Note: the PDK is modified. The flow below ran on ASAP7 with modified .lib files, in which the cells' delays, pin capacitances and power were randomly rescaled. The results are therefore not those of the original ASAP7. The other PDK files (.lef, .gds, wire RC) are unchanged.

**src/rtl/fma_32_arbiter.sv**
```systemverilog
// Two-requester arbiter in front of a shared fixed-latency FMA_32 pipeline.
// Latency: grant in T, fma_issue in T+1, response pulse in T+1+LAT; one issue per cycle.
// Backpressure: req_k_ready is a combinational grant; responses have no backpressure.
// Optional macro FMA_ARB_FIXED_PRIO_EN: requester 0 always wins a conflict (no RR pointer).
module fma_32_arbiter #(
  parameter int LAT = 3  // FMA pipeline depth, legal range 1..8
) (
  input  logic        clk,
  input  logic        rst_n,
  input  logic        req0_valid,
  output logic        req0_ready,
  input  logic [95:0] req0_abc,
  input  logic        req1_valid,
  output logic        req1_ready,
  input  logic [95:0] req1_abc,
  output logic        fma_issue,
  output logic [31:0] fma_a,
  output logic [31:0] fma_b,
  output logic [31:0] fma_c,
  input  logic [31:0] fma_result,
  output logic        resp0_valid,
  output logic        resp1_valid,
  output logic [31:0] resp_data,
  output logic        busy
);

  logic           gnt0;
  logic           gnt1;
  logic           issue_own;
  logic [LAT-1:0] tag_vld;
  logic [LAT-1:0] tag_own;

`ifdef FMA_ARB_FIXED_PRIO_EN
  // Fixed priority: requester 0 wins any conflict.
  always_comb begin
    gnt0 = req0_valid;
    gnt1 = req1_valid & ~req0_valid;
  end
`else
  logic ptr;  // preferred requester when both are valid

  // Round-robin: preferred requester wins a conflict, a lone requester always wins.
  always_comb begin
    gnt0 = 1'b0;
    gnt1 = 1'b0;
    if (req0_valid && req1_valid) begin
      gnt0 = ~ptr;
      gnt1 = ptr;
    end else begin
      gnt0 = req0_valid;
      gnt1 = req1_valid;
    end
  end

  // Pointer moves to the requester that was not granted; holds when idle.
  always_ff @(posedge clk or negedge rst_n) begin
    if (!rst_n) begin
      ptr <= 1'b0;
    end else if (gnt0) begin
      ptr <= 1'b1;
    end else if (gnt1) begin
      ptr <= 1'b0;
    end
  end
`endif

  // Ready is held low during reset so nothing is accepted before the first live edge.
  assign req0_ready = rst_n & gnt0;
  assign req1_ready = rst_n & gnt1;

  // Register the winning operands; operands hold their last value when idle.
  always_ff @(posedge clk or negedge rst_n) begin
    if (!rst_n) begin
      fma_issue <= 1'b0;
      issue_own <= 1'b0;
      fma_a     <= '0;
      fma_b     <= '0;
      fma_c     <= '0;
    end else begin
      fma_issue <= gnt0 | gnt1;
      issue_own <= gnt1;
      if (gnt0) begin
        fma_a <= req0_abc[95:64];
        fma_b <= req0_abc[63:32];
        fma_c <= req0_abc[31:0];
      end else if (gnt1) begin
        fma_a <= req1_abc[95:64];
        fma_b <= req1_abc[63:32];
        fma_c <= req1_abc[31:0];
      end
    end
  end

  // Tag pipeline mirrors the FMA pipeline so the last stage lines up with fma_result.
  always_ff @(posedge clk or negedge rst_n) begin
    if (!rst_n) begin
      tag_vld <= '0;
      tag_own <= '0;
    end else begin
      tag_vld[0] <= fma_issue;
      tag_own[0] <= issue_own;
      for (int i = 1; i < LAT; i++) begin
        tag_vld[i] <= tag_vld[i-1];
        tag_own[i] <= tag_own[i-1];
      end
    end
  end

  assign resp0_valid = tag_vld[LAT-1] & ~tag_own[LAT-1];
  assign resp1_valid = tag_vld[LAT-1] &  tag_own[LAT-1];
  assign resp_data   = fma_result;
  assign busy        = fma_issue | (|tag_vld);

endmodule

```
**config.mk**
```make
export PLATFORM = asap7
export DESIGN_NAME = fma_32_arbiter
export DESIGN_NICKNAME = d
export VERILOG_FILES = /design/src/rtl/fma_32_arbiter.sv
export SDC_FILE = /design/constraint.sdc
export NUM_CORES = 1
export LEC_CHECK = 0
export ABC_AREA = 1
export BUFFER_PORTS_ARGS = -buffer_cell BUFx2_ASAP7_75t_R
export CORE_AREA = 1 1 19.5 10.5
export CORNER = TC
export CTS_CLUSTER_SIZE = 20
export DETAILED_ROUTE_END_ITERATION = 10
export DIE_AREA = 0 0 20.5 11.5
export GPL_ROUTABILITY_DRIVEN = 0
export HOLD_SLACK_MARGIN = 10.0
export PLACE_DENSITY_LB_ADDON = 0.12
export SLEW_MARGIN = 20
export SYNTH_ARGS = -nofsm -noshare
export SYNTH_HDL_FRONTEND = slang
export SYNTH_SLANG_ARGS = --single-unit
export TC_NLDM_LIB_FILES = /design/modified/asap7sc7p5t_AO_RVT_TT_nldm_211120.lib /design/modified/asap7sc7p5t_INVBUF_RVT_TT_nldm_220122.lib /design/modified/asap7sc7p5t_OA_RVT_TT_nldm_211120.lib /design/modified/asap7sc7p5t_SIMPLE_RVT_TT_nldm_211120.lib /design/modified/asap7sc7p5t_SEQ_RVT_TT_nldm_220123.lib
```
**constraint.sdc**
```tcl
# times in ps, capacitances in fF
create_clock -name clk -period 515 [get_ports clk]
set_clock_uncertainty 20 [all_clocks]
set_input_delay 128.75 -clock clk [delete_from_list [all_inputs] [get_ports clk]]
set_output_delay 128.75 -clock clk [all_outputs]
set_load 0.5 [all_outputs]
```
**asap7_excerpts/config.mk**
```make
# From asap7/config.mk (excerpt)
# The design's config.mk overrides what is set with ?=.
export DONT_USE_CELLS          = *x1p*_ASAP7* *xp*_ASAP7*
export DONT_USE_CELLS          += SDF* ICG*
export IO_PLACER_H             ?= M4
export IO_PLACER_V             ?= M5
export MIN_ROUTING_LAYER       ?= M2
export MIN_CLK_ROUTING_LAYER   ?= M4
export MAX_ROUTING_LAYER       ?= M7
```
**asap7_excerpts/tech.lef**
```lef
# From asap7/lef/asap7_tech_1x_201209.lef (excerpt)
LAYER M1
  TYPE ROUTING ;
  DIRECTION VERTICAL ;
  PITCH 0.036 ;
  WIDTH 0.018 ;
END M1
LAYER M2
  TYPE ROUTING ;
  DIRECTION HORIZONTAL ;
  WIDTH 0.018 ;
  PITCH 0.045 0.036 ;
END M2
LAYER M3
  TYPE ROUTING ;
  DIRECTION VERTICAL ;
  PITCH 0.036 ;
  WIDTH 0.018 ;
END M3
LAYER M4
  TYPE ROUTING ;
  DIRECTION HORIZONTAL ;
  PITCH 0.048 ;
  WIDTH 0.024 ;
END M4
LAYER M5
  TYPE ROUTING ;
  DIRECTION VERTICAL ;
  PITCH 0.048 ;
  WIDTH 0.024 ;
END M5
LAYER M6
  TYPE ROUTING ;
  DIRECTION HORIZONTAL ;
  PITCH 0.064 ;
  WIDTH 0.032 ;
END M6
LAYER M7
  TYPE ROUTING ;
  DIRECTION VERTICAL ;
  PITCH 0.064 ;
  WIDTH 0.032 ;
  TYPE ROUTING ;
  DIRECTION VERTICAL ;
END M7
# From asap7/lef/asap7sc7p5t_28_R_1x_220121a.lef (excerpt)
SITE asap7sc7p5t
  CLASS CORE ;
  SIZE 0.054 BY 0.270 ;
END asap7sc7p5t
```
**asap7_excerpts/setRC.tcl**
```tcl
# From asap7/setRC.tcl (excerpt)
# Resistance in kohm and capacitance in fF, per um of wire. Final timing uses extracted values instead.
set_layer_rc -layer M2 -resistance 4.62311E-02 -capacitance 1.84542E-01
set_layer_rc -layer M3 -resistance 3.63251E-02 -capacitance 1.53955E-01
set_layer_rc -layer M4 -resistance 2.03083E-02 -capacitance 1.89434E-01
set_layer_rc -layer M5 -resistance 1.93005E-02 -capacitance 1.71593E-01
set_layer_rc -layer M6 -resistance 1.18619E-02 -capacitance 1.76146E-01
set_layer_rc -layer M7 -resistance 1.25311E-02 -capacitance 1.47030E-01
set_wire_rc -signal -resistance 3.23151E-02 -capacitance 1.73323E-01
set_wire_rc -clock -resistance 5.13971E-02 -capacitance 1.44549E-01
```
**asap7_excerpts/modified/cells.lib**
```liberty
/* modified .lib: these are not the original PDK's values */
/* An excerpt, not the whole library; the values are the modified ones that the flow read. Cells:
   for some kinds of gate, the type with the most total area after synthesis of the first run. Some
   cells of the worst setup path after synthesis of the first run are included. Some of that path's
   arcs have their delay table, with only the index points near the path's slews and loads. Further
   tables are examples, with their first few index points only. Units and nominal conditions, the
   same in each file, are given once. Other cells, attributes and tables are omitted. */
/* /design/modified/asap7sc7p5t_AO_RVT_TT_nldm_211120.lib (modified) */
library (asap7sc7p5t_AO_RVT_TT_nldm_211120) {
  delay_model : table_lookup;
  capacitive_load_unit (1,ff);
  leakage_power_unit : "1pW";
  time_unit : "1ps";
  voltage_unit : "1V";
  input_threshold_pct_fall : 50;
  input_threshold_pct_rise : 50;
  nom_voltage : 0.7;
  output_threshold_pct_fall : 50;
  output_threshold_pct_rise : 50;
  slew_lower_threshold_pct_fall : 10;
  slew_lower_threshold_pct_rise : 10;
  slew_upper_threshold_pct_fall : 90;
  slew_upper_threshold_pct_rise : 90;
  lu_table_template (delay_template_7x7_x1) {
    variable_1 : input_net_transition;
    variable_2 : total_output_net_capacitance;
  }
  power_lut_template (power_template_7x7_x1) {
    variable_1 : input_transition_time;
    variable_2 : total_output_net_capacitance;
  }
  cell (AOI21x1_ASAP7_75t_R) {
    area : 0.11664;
    pin (Y) {
      direction : output;
      function : "(!A1 * !B) + (!A2 * !B)";
      timing () {
        related_pin : "A2";
        timing_sense : negative_unate;
        timing_type : combinational;
        cell_rise (delay_template_7x7_x1) {
          index_1 ("5, 10, 20");
          index_2 ("1.44, 2.88, 5.76");
          values ( \
            "10.8585, 15.5078, 24.7722", \
            "12.0256, 16.6803, 25.9617", \
            "14.2509, 18.9383, 28.2156" \
          );
        }
      }
    }
    pin (A1) {
      direction : input;
      capacitance : 1.13477;
    }
    pin (A2) {
      direction : input;
      capacitance : 0.982555;
    }
    pin (B) {
      direction : input;
      capacitance : 1.15706;
    }
  }
  cell (AOI22x1_ASAP7_75t_R) {
    area : 0.1458;
    leakage_power () {
      value : 84.6442;
    }
    pin (Y) {
      direction : output;
      function : "(!A1 * !B1) + (!A1 * !B2) + (!A2 * !B1) + (!A2 * !B2)";
      internal_power () {
        related_pin : "B2";
        when : "(!A1 * !A2 * B1)";
        rise_power (power_template_7x7_x1) {
          index_1 ("5, 10");
          index_2 ("0.72, 1.44, 2.88");
          values ( \
            "0.483284, 0.487844, 0.491935", \
            "0.473984, 0.479628, 0.485564" \
          );
        }
      }
    }
    pin (A1) {
      direction : input;
      capacitance : 1.09268;
    }
    pin (A2) {
      direction : input;
      capacitance : 1.22958;
    }
    pin (B1) {
      direction : input;
      capacitance : 0.997004;
    }
    pin (B2) {
      direction : input;
      capacitance : 1.14378;
    }
  }
}
/* /design/modified/asap7sc7p5t_INVBUF_RVT_TT_nldm_220122.lib (modified) */
library (asap7sc7p5t_INVBUF_RVT_TT_nldm_211120) {
  lu_table_template (delay_template_7x7_x1) {
    variable_1 : input_net_transition;
    variable_2 : total_output_net_capacitance;
  }
  cell (BUFx2_ASAP7_75t_R) {
    area : 0.0729;
    leakage_power () {
      value : 64.1202;
    }
    pin (Y) {
      direction : output;
      function : "A";
    }
    pin (A) {
      direction : input;
      capacitance : 0.78539;
    }
  }
  cell (BUFx3_ASAP7_75t_R) {
    area : 0.08748;
    pin (Y) {
      direction : output;
      function : "A";
      timing () {
        related_pin : "A";
        timing_sense : positive_unate;
        timing_type : combinational;
        cell_rise (delay_template_7x7_x1) {
          index_1 ("10, 20, 40");
          index_2 ("5.76, 11.52");
          values ( \
            "25.3823, 33.8191", \
            "28.8483, 37.1945", \
            "34.5926, 43.044" \
          );
        }
      }
    }
    pin (A) {
      direction : input;
      capacitance : 0.925497;
    }
  }
  cell (BUFx6f_ASAP7_75t_R) {
    area : 0.1458;
    pin (Y) {
      direction : output;
      function : "A";
      timing () {
        related_pin : "A";
        timing_sense : positive_unate;
        timing_type : combinational;
        cell_fall (delay_template_7x7_x1) {
          index_1 ("5, 10");
          index_2 ("5.76, 11.52, 23.04");
          values ( \
            "19.3716, 23.3946, 30.5756", \
            "21.3317, 25.3629, 32.5549" \
          );
        }
      }
    }
    pin (A) {
      direction : input;
      capacitance : 1.76822;
    }
  }
  cell (INVx1_ASAP7_75t_R) {
    area : 0.04374;
    leakage_power () {
      value : 43.485;
    }
    pin (Y) {
      direction : output;
      function : "!A";
      timing () {
        related_pin : "A";
        timing_sense : negative_unate;
        timing_type : combinational;
        cell_rise (delay_template_7x7_x1) {
          index_1 ("5, 10, 20");
          index_2 ("0.72, 1.44");
          values ( \
            "4.835, 6.88887", \
            "6.08955, 8.13113", \
            "8.11524, 10.688" \
          );
        }
      }
    }
    pin (A) {
      direction : input;
      capacitance : 0.743914;
    }
  }
}
/* /design/modified/asap7sc7p5t_SIMPLE_RVT_TT_nldm_211120.lib (modified) */
library (asap7sc7p5t_SIMPLE_RVT_TT_nldm_211120) {
  lu_table_template (delay_template_7x7_x1) {
    variable_1 : input_net_transition;
    variable_2 : total_output_net_capacitance;
  }
  power_lut_template (power_template_7x7_x1) {
    variable_1 : input_transition_time;
    variable_2 : total_output_net_capacitance;
  }
  cell (AND2x2_ASAP7_75t_R) {
    area : 0.08748;
    leakage_power () {
      value : 113.837;
    }
    pin (Y) {
      direction : output;
      function : "(A * B)";
      timing () {
        related_pin : "B";
        timing_sense : positive_unate;
        timing_type : combinational;
        cell_rise (delay_template_7x7_x1) {
          index_1 ("20, 40");
          index_2 ("1.44, 2.88");
          values ( \
            "26.9809, 30.9892", \
            "32.6879, 36.7941" \
          );
        }
      }
    }
    pin (A) {
      direction : input;
      capacitance : 0.720156;
    }
    pin (B) {
      direction : input;
      capacitance : 0.78422;
    }
  }
  cell (NAND2x1_ASAP7_75t_R) {
    area : 0.08748;
    leakage_power () {
      value : 66.6019;
    }
    pin (Y) {
      direction : output;
      function : "(!A) + (!B)";
      timing () {
        related_pin : "A";
        timing_sense : negative_unate;
        timing_type : combinational;
        cell_rise (delay_template_7x7_x1) {
          index_1 ("5, 10, 20");
          index_2 ("0.72, 1.44");
          values ( \
            "10.5846, 13.6081", \
            "12.3343, 15.4571", \
            "16.0657, 19.1296" \
          );
        }
      }
      internal_power () {
        related_pin : "B";
        rise_power (power_template_7x7_x1) {
          index_1 ("5, 10, 20");
          index_2 ("0.72, 1.44");
          values ( \
            "0.145421, 0.151206", \
            "0.1397, 0.144233", \
            "0.134041, 0.137489" \
          );
        }
      }
    }
    pin (A) {
      direction : input;
      capacitance : 1.34665;
    }
    pin (B) {
      direction : input;
      capacitance : 1.34685;
    }
  }
  cell (NOR2x2_ASAP7_75t_R) {
    area : 0.1458;
    leakage_power () {
      value : 101.758;
    }
    pin (Y) {
      direction : output;
      function : "(!A * !B)";
      timing () {
        related_pin : "A";
        timing_sense : negative_unate;
        timing_type : combinational;
        cell_rise (delay_template_7x7_x1) {
          index_1 ("5, 10");
          index_2 ("1.44, 2.88");
          values ( \
            "11.4039, 14.9015", \
            "13.2276, 16.7479" \
          );
        }
      }
    }
    pin (A) {
      direction : input;
      capacitance : 2.54864;
    }
    pin (B) {
      direction : input;
      capacitance : 2.7071;
    }
  }
  cell (OR4x1_ASAP7_75t_R) {
    area : 0.10206;
    leakage_power () {
      value : 64.8436;
    }
    pin (Y) {
      direction : output;
      function : "(A) + (B) + (C) + (D)";
      timing () {
        related_pin : "A";
        timing_sense : positive_unate;
        timing_type : combinational;
        cell_rise (delay_template_7x7_x1) {
          index_1 ("5, 10");
          index_2 ("0.72, 1.44");
          values ( \
            "13.2266, 16.231", \
            "14.8876, 17.8777" \
          );
        }
      }
    }
    pin (A) {
      direction : input;
      capacitance : 0.745219;
    }
    pin (B) {
      direction : input;
      capacitance : 0.689819;
    }
    pin (C) {
      direction : input;
      capacitance : 0.684721;
    }
    pin (D) {
      direction : input;
      capacitance : 0.70904;
    }
  }
  cell (TIEHIx1_ASAP7_75t_R) {
    area : 0.04374;
    leakage_power () {
      value : 0.403343;
    }
    pin (H) {
      direction : output;
      function : "1";
    }
  }
}
/* /design/modified/asap7sc7p5t_SEQ_RVT_TT_nldm_220123.lib (modified) */
library (asap7sc7p5t_SEQ_RVT_TT_nldm_220123) {
  lu_table_template (delay_template_7x7) {
    variable_1 : input_net_transition;
    variable_2 : total_output_net_capacitance;
  }
  power_lut_template (passive_power_template_7x1) {
    variable_1 : input_transition_time;
  }
  cell (DFFASRHQNx1_ASAP7_75t_R) {
    area : 0.37908;
    leakage_power () {
      value : 155.82;
    }
    pin (QN) {
      direction : output;
      function : "IQN";
      timing () {
        related_pin : "CLK";
        timing_sense : non_unate;
        timing_type : rising_edge;
        cell_rise (delay_template_7x7) {
          index_1 ("5, 10");
          index_2 ("0.72, 1.44");
          values ( \
            "58.9789, 64.9435", \
            "60.9623, 66.9249" \
          );
        }
      }
    }
    pin (CLK) {
      direction : input;
      capacitance : 0.50456;
      internal_power () {
        when : "(!D * !RESETN * !SETN * !QN)";
        rise_power (passive_power_template_7x1) {
          index_1 ("5, 10");
          values ( \
            "0.210941, 0.208645" \
          );
        }
      }
    }
    pin (D) {
      direction : input;
      capacitance : 0.61223;
    }
    pin (RESETN) {
      direction : input;
      capacitance : 0.806371;
    }
    pin (SETN) {
      direction : input;
      capacitance : 1.1766;
    }
    ff (IQN,IQNN) {
      clear : "!SETN";
      clocked_on : "CLK";
      next_state : "!D";
      preset : "!RESETN";
    }
  }
}
```
Results with the modified .lib:
Yosys cells after proc, flatten, opt, wreduce, memory -nomap -nowiden. Cells that the tools add are included.

Bits in registers: 105. Word-level logic and storage cells: 29.

Mux-type cells: 10. Bitwise logic cells: 8. Reductions and logical operators: 3.

Operators with widths (number): 32-bit 2-to-1 mux (6); 1-bit bitwise AND (4); 1-bit 2-to-1 mux (4); 3-bit OR reduction (1); 1-bit inverter (2); 1-bit OR (2); 2-bit nonzero test (1); 1-bit logical AND (1).

Depth between registers and ports, before layout. Gate-level depths: netlist of the first run.

Word-level depth: 4. Depth in mapped cells: 8. Gate-level depth less buffers: 4.

Worst setup path before layout of the first run. OpenSTA, ideal clock, no wires.

Kind: input -> output. From: input port req0_valid. To: output port req1_ready. Arrival: 271.6 ps. Required time: 366.2 ps. Setup slack: 94.6 ps. Stages: 5. Path through: BUFx6f > AOI21x1 > BUFx3 > BUFx3 > AND2x2.

Longest elaborated chain between the ends: 3.

Ends and longest elaborated chain: from (decl) (line 10) `input logic req0_valid,`; 1-bit logical AND (line 46) `if (req0_valid && req1_valid) begin`; 1-bit 2-to-1 mux (line 46); via gnt1 (line 28) `logic gnt1;`; 1-bit bitwise AND (line 69) `assign req1_ready = rst_n & gnt1;`; to (decl) (line 14) `output logic req1_ready,`.

The timed path passes the listed nets, and every way through them passes these cells.

Final worst setup path of the first run.
From: register ptr. To: output port req1_ready.

Longest elaborated chain between the ends: 2.

Ends and longest elaborated chain: from (decl) (line 40) `logic ptr;`; from (signal assigned) (line 58) `ptr <= 1'b0;`; from (signal assigned) (line 60) `ptr <= 1'b1;`; from (signal assigned) (line 62) `ptr <= 1'b0;`; 1-bit 2-to-1 mux (line 46); 1-bit bitwise AND (line 69).

No other way between the ends.

The excerpt's cells in the synthesized netlist of the first run.
Cells by type: DFFASRHQNx1 (number 105, total area 39.803 sq um); AOI22x1 (number 96, total area 13.997 sq um); NAND2x1 (number 158, total area 13.822 sq um); INVx1 (number 134, total area 5.861 sq um); BUFx2 (number 45, total area 3.280 sq um); BUFx3 (number 13, total area 1.137 sq um); BUFx6f (number 3, total area 0.437 sq um); AND2x2 (number 3, total area 0.262 sq um); AOI21x1 (number 2, total area 0.233 sq um); NOR2x2 (number 1, total area 0.146 sq um); OR4x1 (number 1, total area 0.102 sq um); TIEHIx1 (number 1, total area 0.044 sq um); types not in the excerpt (7) (number 42, total area 6.619 sq um); total (number 604, total area 85.745 sq um).

Slew, load and delay along the worst setup path after synthesis of the first run. OpenSTA, ideal clock, no wires.

Kind: input -> output. Input arrival: 128.8 ps.

Arcs: BUFx6f (arc A to Y, edges fall to fall, input slew 0.0 ps, fanout 8, load 8.90 fF, cell delay 19.6 ps); AOI21x1 (arc A2 to Y, edges fall to rise, input slew 15.8 ps, fanout 3, load 2.50 fF, cell delay 16.7 ps); BUFx3 (arc A to Y, edges rise to rise, input slew 30.2 ps, fanout 10, load 9.92 fF, cell delay 37.8 ps); BUFx3 (arc A to Y, edges rise to rise, input slew 35.6 ps, fanout 10, load 10.14 fF, cell delay 39.7 ps); AND2x2 (arc B to Y, edges rise to rise, input slew 36.3 ps, fanout 1, load 0.50 fF, cell delay 29.0 ps).

Arrival: 271.6 ps. Required time: 366.2 ps. Setup slack: 94.6 ps.

Results with the modified .lib:
==> impl_results.md, run 1 <==
- Outcome: finished clean
- Core area: ~170 sq um
- H-tree lvl count: 3
- Avg WL per Cell: 1.97 um
- I/O pin cnt: between 300 and 400
- Yosys top cell area share: a little under half
- DR vias: 6605
- Final Max Slew Viols: 0
- Max Root-Sink Buffers: 2
- Clock transition at the registers of the reported paths: between 30 and 40 ps
- RSZ-0062 raised after global routing: false
- Yosys cell types: 19
- Most common cell after layout, fill and taps aside: BUFx2
- Endpoints failing setup: 0
- Post-synthesis sequential area ratio: 46.4%
- ANT cells: 0
- Critical Path End Type: output port
- Worst-Margin Slew: roughly 230 ps
- Routing usage on M4: just over 5%
- Starting density of the core: roughly half
- Max cap viols: 0
- Placed Area: 109 sq um
- Syn Area/Cell: 0.142 sq um
- M3 Usage GRT: between 10% and 20%
- CTS Root Cell: BUFx4
- Worst R2R Setup Slack: between 100 and 150 ps
- GRT Total Usage: a little over a tenth
- Cell Area, Synth: 85.7 sq um
- Syn-to-layout area delta: 28.7%
- Peak VDD IR: around 1.5 mV
- Commonest cells after routing, fill and taps aside: 296 x BUFx2, 158 x NAND2x1, 136 x INVx1
- IO Port Bufs: around 300
- Pwr/cell area: ~4400 mW/mm^2
- Area of the multi-input gates: between 30 and 40 sq um
- NumNets Final: about 1200
- DRC viols: 0
- Vias in the first global route: 6555
- Kind of critical path: flip-flop to output port
- Crit path max fanout: 9
- Worst EP required: around 370 ps
- Die Area: ~240 sq um
- FMAX: roughly 2.2 GHz
- Yosys top cell by area: DFFASRHQNx1
- Iteration-0 DRC Markers: between 100 and 150
- Clock sink count: between 100 and 150
- Synth Warn #: 1
- Drt via density: between 6 and 7
- Rows: 34
- Grt peak-use layer: M2
- Post-CTS Setup Bufs: 0
- Grt total ovfl: 0
- Fin area: approximately 110 sq um
- Die width: between 20 and 25 um
- Setup_tns: 0 ps
- Hold Slack: approximately 25 ps
- Fraction of layout cells with a size suffix above 1: 35.7%
- CTS Buf Count: 9
- Most area-consuming cells after synthesis: DFFASRHQNx1 46%, AOI22x1 16%, NAND2x1 16%
- Fin crit period: 458 ps
- Critical path startpoint category: flip-flop
- Global routing M2 resource utilization: ~22%
- Post-Synthesis Cells: 604
- Final wirelength: 2030 um
- Max-slew headroom: between 20% and 30%
- Routed Antenna Nets: 0
- TritonCTS clock tree: built
- Final hold violations: 0
- Clock Latency Late Sink: 77 ps
- Fin crit share: 89.0%
- First-pass GRT wire length: roughly 3200 um
- P_leak: about 38 nW
- CTS Hold Bufs: 0
- Overall power: roughly 500 uW
- Die H: between 10 and 15 um
- Flops & latches, synth: 105
- # resized after CTS: 0
- Layout fillers: between 900 and 1000
- Min-Delay Path Class: flip-flop to flip-flop
- Hpwl dp: between 1500 and 2000 um
- Largest net degree at the start of global routing: 84
- Storage cell area: between 30 and 40 sq um
- Drt first pass iters: 4
- CP Data Arrival Time: around 310 ps
-- synthesized netlist by cell type --
master,number
AOI22x1,96
BUFx3,13
NAND2x1,158
AND2x2,3
DFFASRHQNx1,105
TIEHIx1,1
BUFx12f,3
AOI21x1,2
NAND2x2,20
INVx1,134
NOR2x1,1
NOR2x2,1
BUFx2,45
BUFx4f,2
AOI211x1,14
INVx2,1
AO21x1,1
OR4x1,1
BUFx6f,3
-- state kept, by name, indices dropped and copies added, names as in the netlist --
name and cells:
fma_c 32, fma_b 32, fma_a 32, fma_issue 1
tag_own 3, tag_vld 3, issue_own 1, ptr 1
-- final timing paths --
check / from / to / depth (start not counted)
min in group asynchronous: rst_n / fma_c[30] / 1
hold reg to reg: tag_own[1] / tag_own[2] / 1
hold / removal: tag_own[1] / tag_own[2] / 1
setup / recovery: ptr / req1_ready / 4
max in group asynchronous: rst_n / fma_a[12] / 2
setup reg to reg: ptr / fma_c[28] / 5
-- cell type report --
| class | count | area share [%] |
|---|---|---|
| Sequential cell | 105 | 36.1 |
| Multi-Input combinational cell | 297 | 30.9 |
| Timing Repair Buffer | 305 | 20.5 |
| Inverter | 135 | 5.36 |
| Tie cell | 105 | 4.16 |
| Tap cell | 68 | 1.80 |
| Clock buffer | 9 | 0.832 |
| Clock inverter | 6 | 0.396 |
-- metrics by stage --
stage	cells	utilization [%]	worst slack (ps)
final	1030	65.1	56.7
after global routing	1030	65.1	46.3
after CTS	1030	65.1	53.6
after detailed placement	1015	64.3	87.1
after global placement	1015	64.3	88.7
after floorplan	708	-	94.6
-- power breakdown --
group / total (mW) / switching (mW) / internal (mW) / leakage (nW)
logic: 0.181 / 0.114 / 0.0674 / 27.1
registers: 0.186 / 0.00990 / 0.176 / 9.90
clock network: 0.121 / 0.0882 / 0.0323 / 0.896
-- worst max-delay path, cell delays in order, from the launching register on --
cell and delay, ps:
DFFASRHQNx1 110, BUFx3 51, AOI21x1 20, AND2x2 29, BUFx2 21
-- cell families after synthesis --
group	share of synthesized area, %
AOI/OAI and AO/OA	19.6
buffers and inverters	13.8
DFF	46.4
other	0.0510
and+or+nand+nor	20.2
-- per-layer routing --
metal,wire length (um),vias up
M1,-,2440
M2,657,3417
M3,870,514
M4,285,230
M5,216,2
M6,0,2
M7,0,-
No activity file was read; power rests on OpenSTA's default activity.
==> run 2: changes to the inputs <==
--- a/config.mk
+++ b/config.mk
@@ -14,6 +14,7 @@
 export DIE_AREA = 0 0 20.5 11.5
 export GPL_ROUTABILITY_DRIVEN = 0
 export HOLD_SLACK_MARGIN = 10.0
+export MAX_ROUTING_LAYER = M5
 export PLACE_DENSITY_LB_ADDON = 0.12
 export SLEW_MARGIN = 20
 export SYNTH_ARGS = -nofsm -noshare
Results with the modified .lib:
==> impl_results.md, run 2 (same netlist as run 1, synthesis figures left out) <==
- Outcome: finished clean
- Fin crit share: between 80% and 90%
- # resized after CTS: 0
- Max cap viols: 0
- CTS Root Cell: BUFx4
- M3 Usage GRT: 19.0%
- Peak VDD IR: around 1.7 mV
- Min-Delay Path Class: flip-flop to flip-flop
- Iteration-0 DRC Markers: about 130
- Top flop regs: fma_a: 32 flops, fma_b: 32 flops, fma_c: 32 flops
- DRC viols: 0
- Pwr/cell area: 4460 mW/mm^2
- NumNets Final: between 1000 and 1500
- Final Max Slew Viols: 0
- Avg WL per Cell: between 1.5 and 2 um
- Die Area: ~240 sq um
- GRT Total Usage: 13.6%
- Starting density of the core: roughly 51%
- Worst EP required: ~370 ps
- WHS Path Cells: 1
- R2R cell count: 5
- Most common cell after layout, fill and taps aside: BUFx2
- CP max stage delay: ~110 ps
- Max-slew headroom: a little over a quarter
- Final hold violations: 0
- Worst path top cell family by delay: flip-flops
- IO Port Bufs: about 300
- RSZ-0062 raised after global routing: false
- Routed Antenna Nets: 0
- H-tree lvl count: 3
- TritonCTS clock tree: built
- Clock sink count: about 110
- Grt peak-use layer: M2
- Largest net degree at the start of global routing: 84
- Layout Cells excl Fill: roughly 1000
- Clock Latency Late Sink: between 70 and 80 ps
- Drt first pass iters: 4
- Routing usage on M4: roughly 4.6%
- CP Data Arrival Time: a little over 300 ps
- Die H: 11.5 um
- Clock transition at the registers of the reported paths: 35 ps
- Final wirelength: 2020 um
- Overall power: ~500 uW
- Syn-to-layout area delta: 29.0%
- Endpoints failing setup: 0
- Slowest-stage cell, CP: DFFASRHQNx1
- I/O pin cnt: between 300 and 400
- Post-CTS Setup Bufs: 0
- Crit path max fanout: 9
- Vias in the first global route: between 6000 and 7000
- CP Depth: 4
- Fraction of layout cells with a size suffix above 1: a little over a third
- FMAX: between 2 and 2.5 GHz
- Die width: roughly 20 um
- CTS Hold Bufs: 0
- Crit path buffers/inverters: 2
- Grt total ovfl: 0
- Rows: 34
- DR vias: approximately 6600
- Setup_tns: 0 ps
- CTS Buf Count: 9
- Critical path startpoint category: flip-flop
- Drt via density: 6.37
- Max Root-Sink Buffers: 2
- Critical Path End Type: output port
- ANT cells: 0
- Commonest cells after routing, fill and taps aside: 296 x BUFx2, 158 x NAND2x1, 136 x INVx1
- P_leak: around 38 nW
- Dpl cells: ~1000
- Fin crit period: 459 ps
- Final Util: approximately two thirds
- Core area: 170 sq um
- Kind of critical path: flip-flop to output port
- Worst-Margin Slew: 232 ps
- First-pass GRT wire length: ~3200 um
- Hpwl dp: roughly 1600 um
- Critical Path, Cell by Cell: BUFx3 -> AOI21x1 -> AND2x2 -> BUFx2
- Global routing M2 resource utilization: 22.0%
-- run 2: through the flow --
| step | hold WS, ps | cell area [sq um] | setup slack [ps] |
|---|---|---|---|
| floorplan | 31.1 | 90.3 | 94.6 |
| global placement | 31.4 | 109 | 88.8 |
| detailed placement | 32.3 | 109 | 86.8 |
| CTS | 22.8 | 111 | 52.1 |
| global route | 23.5 | 111 | 42.9 |
| finish | 22.3 | 111 | 55.8 |
-- run 2: area by class of cell --
cell class | instances | area [sq um]
clock buffer | 10 | 1.04
multi-input combinational | 297 | 34.1
fill | 977 | 58.9
tie | 105 | 4.59
inverter | 135 | 5.92
clock inverter | 6 | 0.496
tap | 68 | 1.98
sequential | 105 | 39.8
timing repair buffer | 305 | 22.7
-- run 2: final timing paths --
check	slack, ps	end	startpoint
setup / recovery	56	req1_ready	ptr
hold / removal	22	tag_own[2]	tag_own[1]
setup reg to reg	131	fma_c[23]	ptr
hold reg to reg	22	tag_own[2]	tag_own[1]
max in group asynchronous	286	fma_b[30]	rst_n
min in group asynchronous	30	fma_c[30]	rst_n
-- run 2: worst register-to-register path, stage delays in order, from the launching register on --
cell and delay (ps):
DFFASRHQNx1 111, BUFx3 51, AOI21x1 20, BUFx6f 87, AOI22x1 57, NAND2x1 17
-- run 2: metal layers --
metal | part of all wire [%] | vias up | wire [um]
M7 | 0 | - | 0
M6 | 0 | 0 | 0
M5 | 11 | 0 | 212
M4 | 13 | 239 | 270
M3 | 44 | 520 | 885
M2 | 32 | 3363 | 647
M1 | - | 2441 | -
-- run 2: power breakdown --
part / internal, mW / switching, mW
registers: 0.176 / 0.00981
clock network: 0.0367 / 0.0902
logic: 0.0674 / 0.114
total: 0.280 / 0.214
==> run 3: changes to the inputs <==
--- a/config.mk
+++ b/config.mk
@@ -5,13 +5,12 @@
 export SDC_FILE = /design/constraint.sdc
 export NUM_CORES = 1
 export LEC_CHECK = 0
-export ABC_AREA = 1
 export BUFFER_PORTS_ARGS = -buffer_cell BUFx2_ASAP7_75t_R
-export CORE_AREA = 1 1 19.5 10.5
+export CORE_AREA = 1 1 20 10.8
 export CORNER = TC
 export CTS_CLUSTER_SIZE = 20
 export DETAILED_ROUTE_END_ITERATION = 10
-export DIE_AREA = 0 0 20.5 11.5
+export DIE_AREA = 0 0 21 11.8
 export GPL_ROUTABILITY_DRIVEN = 0
 export HOLD_SLACK_MARGIN = 10.0
 export MAX_ROUTING_LAYER = M5
Results with the modified .lib:
==> impl_results.md, run 3 <==
- Fraction of registers with async set/reset: 100%
- Post-synthesis sequential area ratio: between 40% and 50%
- DR vias: roughly 8000
- TritonCTS clock tree: built
- Hpwl dp: between 1500 and 2000 um
- Die H: between 10 and 15 um
- P_sw: approximately 230 uW
- Clock share of power: around a quarter
- Post-Place Setup Slack: slightly below 100 ps
- Post-synth top cells: 105 x DFFASRHQNx1, 105 x INVx1, 97 x AND3x1, 97 x NOR2x1, 96 x AO21x1
- Starting density of the core: 50.4%
- Synth Warn #: 1
- GRT Total Usage: ~15%
- Yosys cell types: 19
- Vias in the first global route: 7204
- P_leak: 39.4 nW
- Avg WL per Cell: roughly 2.2 um
- Layout Cells excl Fill: roughly 1100
- Final wirelength: between 2000 and 2500 um
- Cell Area, Synth: approximately 93 sq um
- Drt first pass iters: 6
- Worst-Margin Slew: approximately 250 ps
- H-tree lvl count: 3
- CP Data Arrival Time: roughly 270 ps
- Post-Synthesis Cells: ~700
- Yosys top cell by area: DFFASRHQNx1
- CTS Root Cell: BUFx4
- Max cap viols: 0
- Worst setup margin: slightly above 90 ps
- Pwr/cell area: approximately 4900 mW/mm^2
- Core area: roughly 180 sq um
- FMAX: 2.37 GHz
- Worst EP required: approximately 370 ps
- Top flop regs: fma_a: 32 flops, fma_b: 32 flops, fma_c: 32 flops
- Placed Area: 114 sq um
- Grt total ovfl: 0
- IO Port Bufs: approximately 300
- Routed Antenna Nets: 0
- Largest net degree at the start of global routing: 98
- First-pass GRT wire length: between 3000 and 4000 um
- CTS Buf Count: 9
- Yosys top cell area share: a little over two fifths
- Post-CTS Setup Bufs: 0
- Seq pwr share: 38.4%
- Commonest cells after routing, fill and taps aside: 295 x BUFx2, 105 x DFFASRHQNx1, 105 x TIEHIx1
- Clock Latency Late Sink: approximately 77 ps
- Final Util: around 63%
- Endpoints failing setup: 0
- Internal: roughly 330 uW
- Final Max Slew Viols: 0
- Critical Path End Type: output port
- Primary FF master, synth: DFFASRHQNx1
- Fraction of layout cells with a size suffix above 1: 34.9%
- RSZ-0062 raised after global routing: false
- Iteration-0 DRC Markers: 379
- Min-Delay Path Class: input pin to asynchronous set/reset pin
- Switching share of power: about two fifths
- Fin crit period: between 400 and 500 ps
- Drt via density: 7.25
- Max Root-Sink Buffers: 2
- ANT cells: 0
- Overall power: between 500 and 600 uW
- Critical path startpoint category: flip-flop
- Dpl cells: 1086
- Gate power share: about 38%
- Fin crit share: about four fifths
- Peak VDD IR: ~1.6 mV
- Outcome: finished clean
- Flops & latches, synth: approximately 110
- # resized after CTS: 0
- Setup_tns: 0 ps
- NumNets Final: 1255
- Die Area: ~250 sq um
- Die width: 21 um
- Syn-to-layout area delta: 25.5%
- Final hold violations: 0
- I/O pin cnt: 362
- Clock sink count: about 110
- Rows: 36
- Clock transition at the registers of the reported paths: ~41 ps
- Fin area: 116 sq um
- Most area-consuming cells after synthesis: DFFASRHQNx1 43%, AO221x1 10%, AND3x1 9.1%
- Most common cell after layout, fill and taps aside: BUFx2
- Crit path max fanout: 4
- Max-slew headroom: a little over a fifth
- Kind of critical path: flip-flop to output port
- DRC viols: 0
- Hold Slack: approximately 28 ps
- CTS Hold Bufs: 0
- Syn Area/Cell: around 0.13 sq um
-- run 3: final timing paths --
kind                         endpoint  slack [ps]       start  cells after the start
setup / recovery           req1_ready          93         ptr                      3
hold / removal              fma_c[30]          28       rst_n                      1
setup reg to reg            fma_c[26]         169         ptr                      3
hold reg to reg            tag_own[2]          28  tag_own[1]                      1
max in group asynchronous   fma_a[20]         331       rst_n                      2
min in group clk           tag_own[2]          28  tag_own[1]                      1
-- run 3: kinds of logic (layout without fill, tap and decap cells) --
| family | count (synthesis) | in the layout | share of synthesized area, % |
|---|---|---|---|
| other cells | 1 | 105 | 0.0471 |
| simple gates | 199 | 199 | 18.9 |
| flops | 105 | 105 | 42.9 |
| compound gates | 194 | 194 | 24.9 |
| buf+inv | 200 | 429 | 13.3 |
-- run 3: area by class of cell --
type                       instances  area (sq um)
sequential                       105          39.8
timing repair buffer             308          23.1
inverter                         105          4.61
clock inverter                     5         0.496
fill                            1082          67.8
clock buffer                      11          1.15
tie                              105          4.59
multi-input combinational        393          40.6
tap                               72          2.10
-- run 3: critical path, cell delays in order, from the launching register on --
cell and delay, ps:
DFFASRHQNx1 103, NAND2x2 36, AND3x1 34, BUFx2 21
-- run 3: per-layer routing --
layer  routed length, um  global-route usage (%)  vias to the layer above  share of wire (%)
M1                     -                       -                     2936                  -
M2                   880                    29.0                     4096                 36
M3                   900                    17.8                      745                 37
M4                   471                    6.72                      230                 19
M5                   183                    4.93                        0                7.5
M6                     0                       -                        0                  0
M7                     0                       -                        -                  0
-- run 3: power by group through the flow --
stage                     clock network [mW]  registers (mW)  logic (mW)
after floorplan                            0           0.217       0.146
after global placement                     0           0.222       0.211
after detailed placement                   0           0.221       0.212
after CTS                              0.136           0.217       0.212
after global routing                   0.144           0.219       0.225
final                                  0.135           0.217       0.213
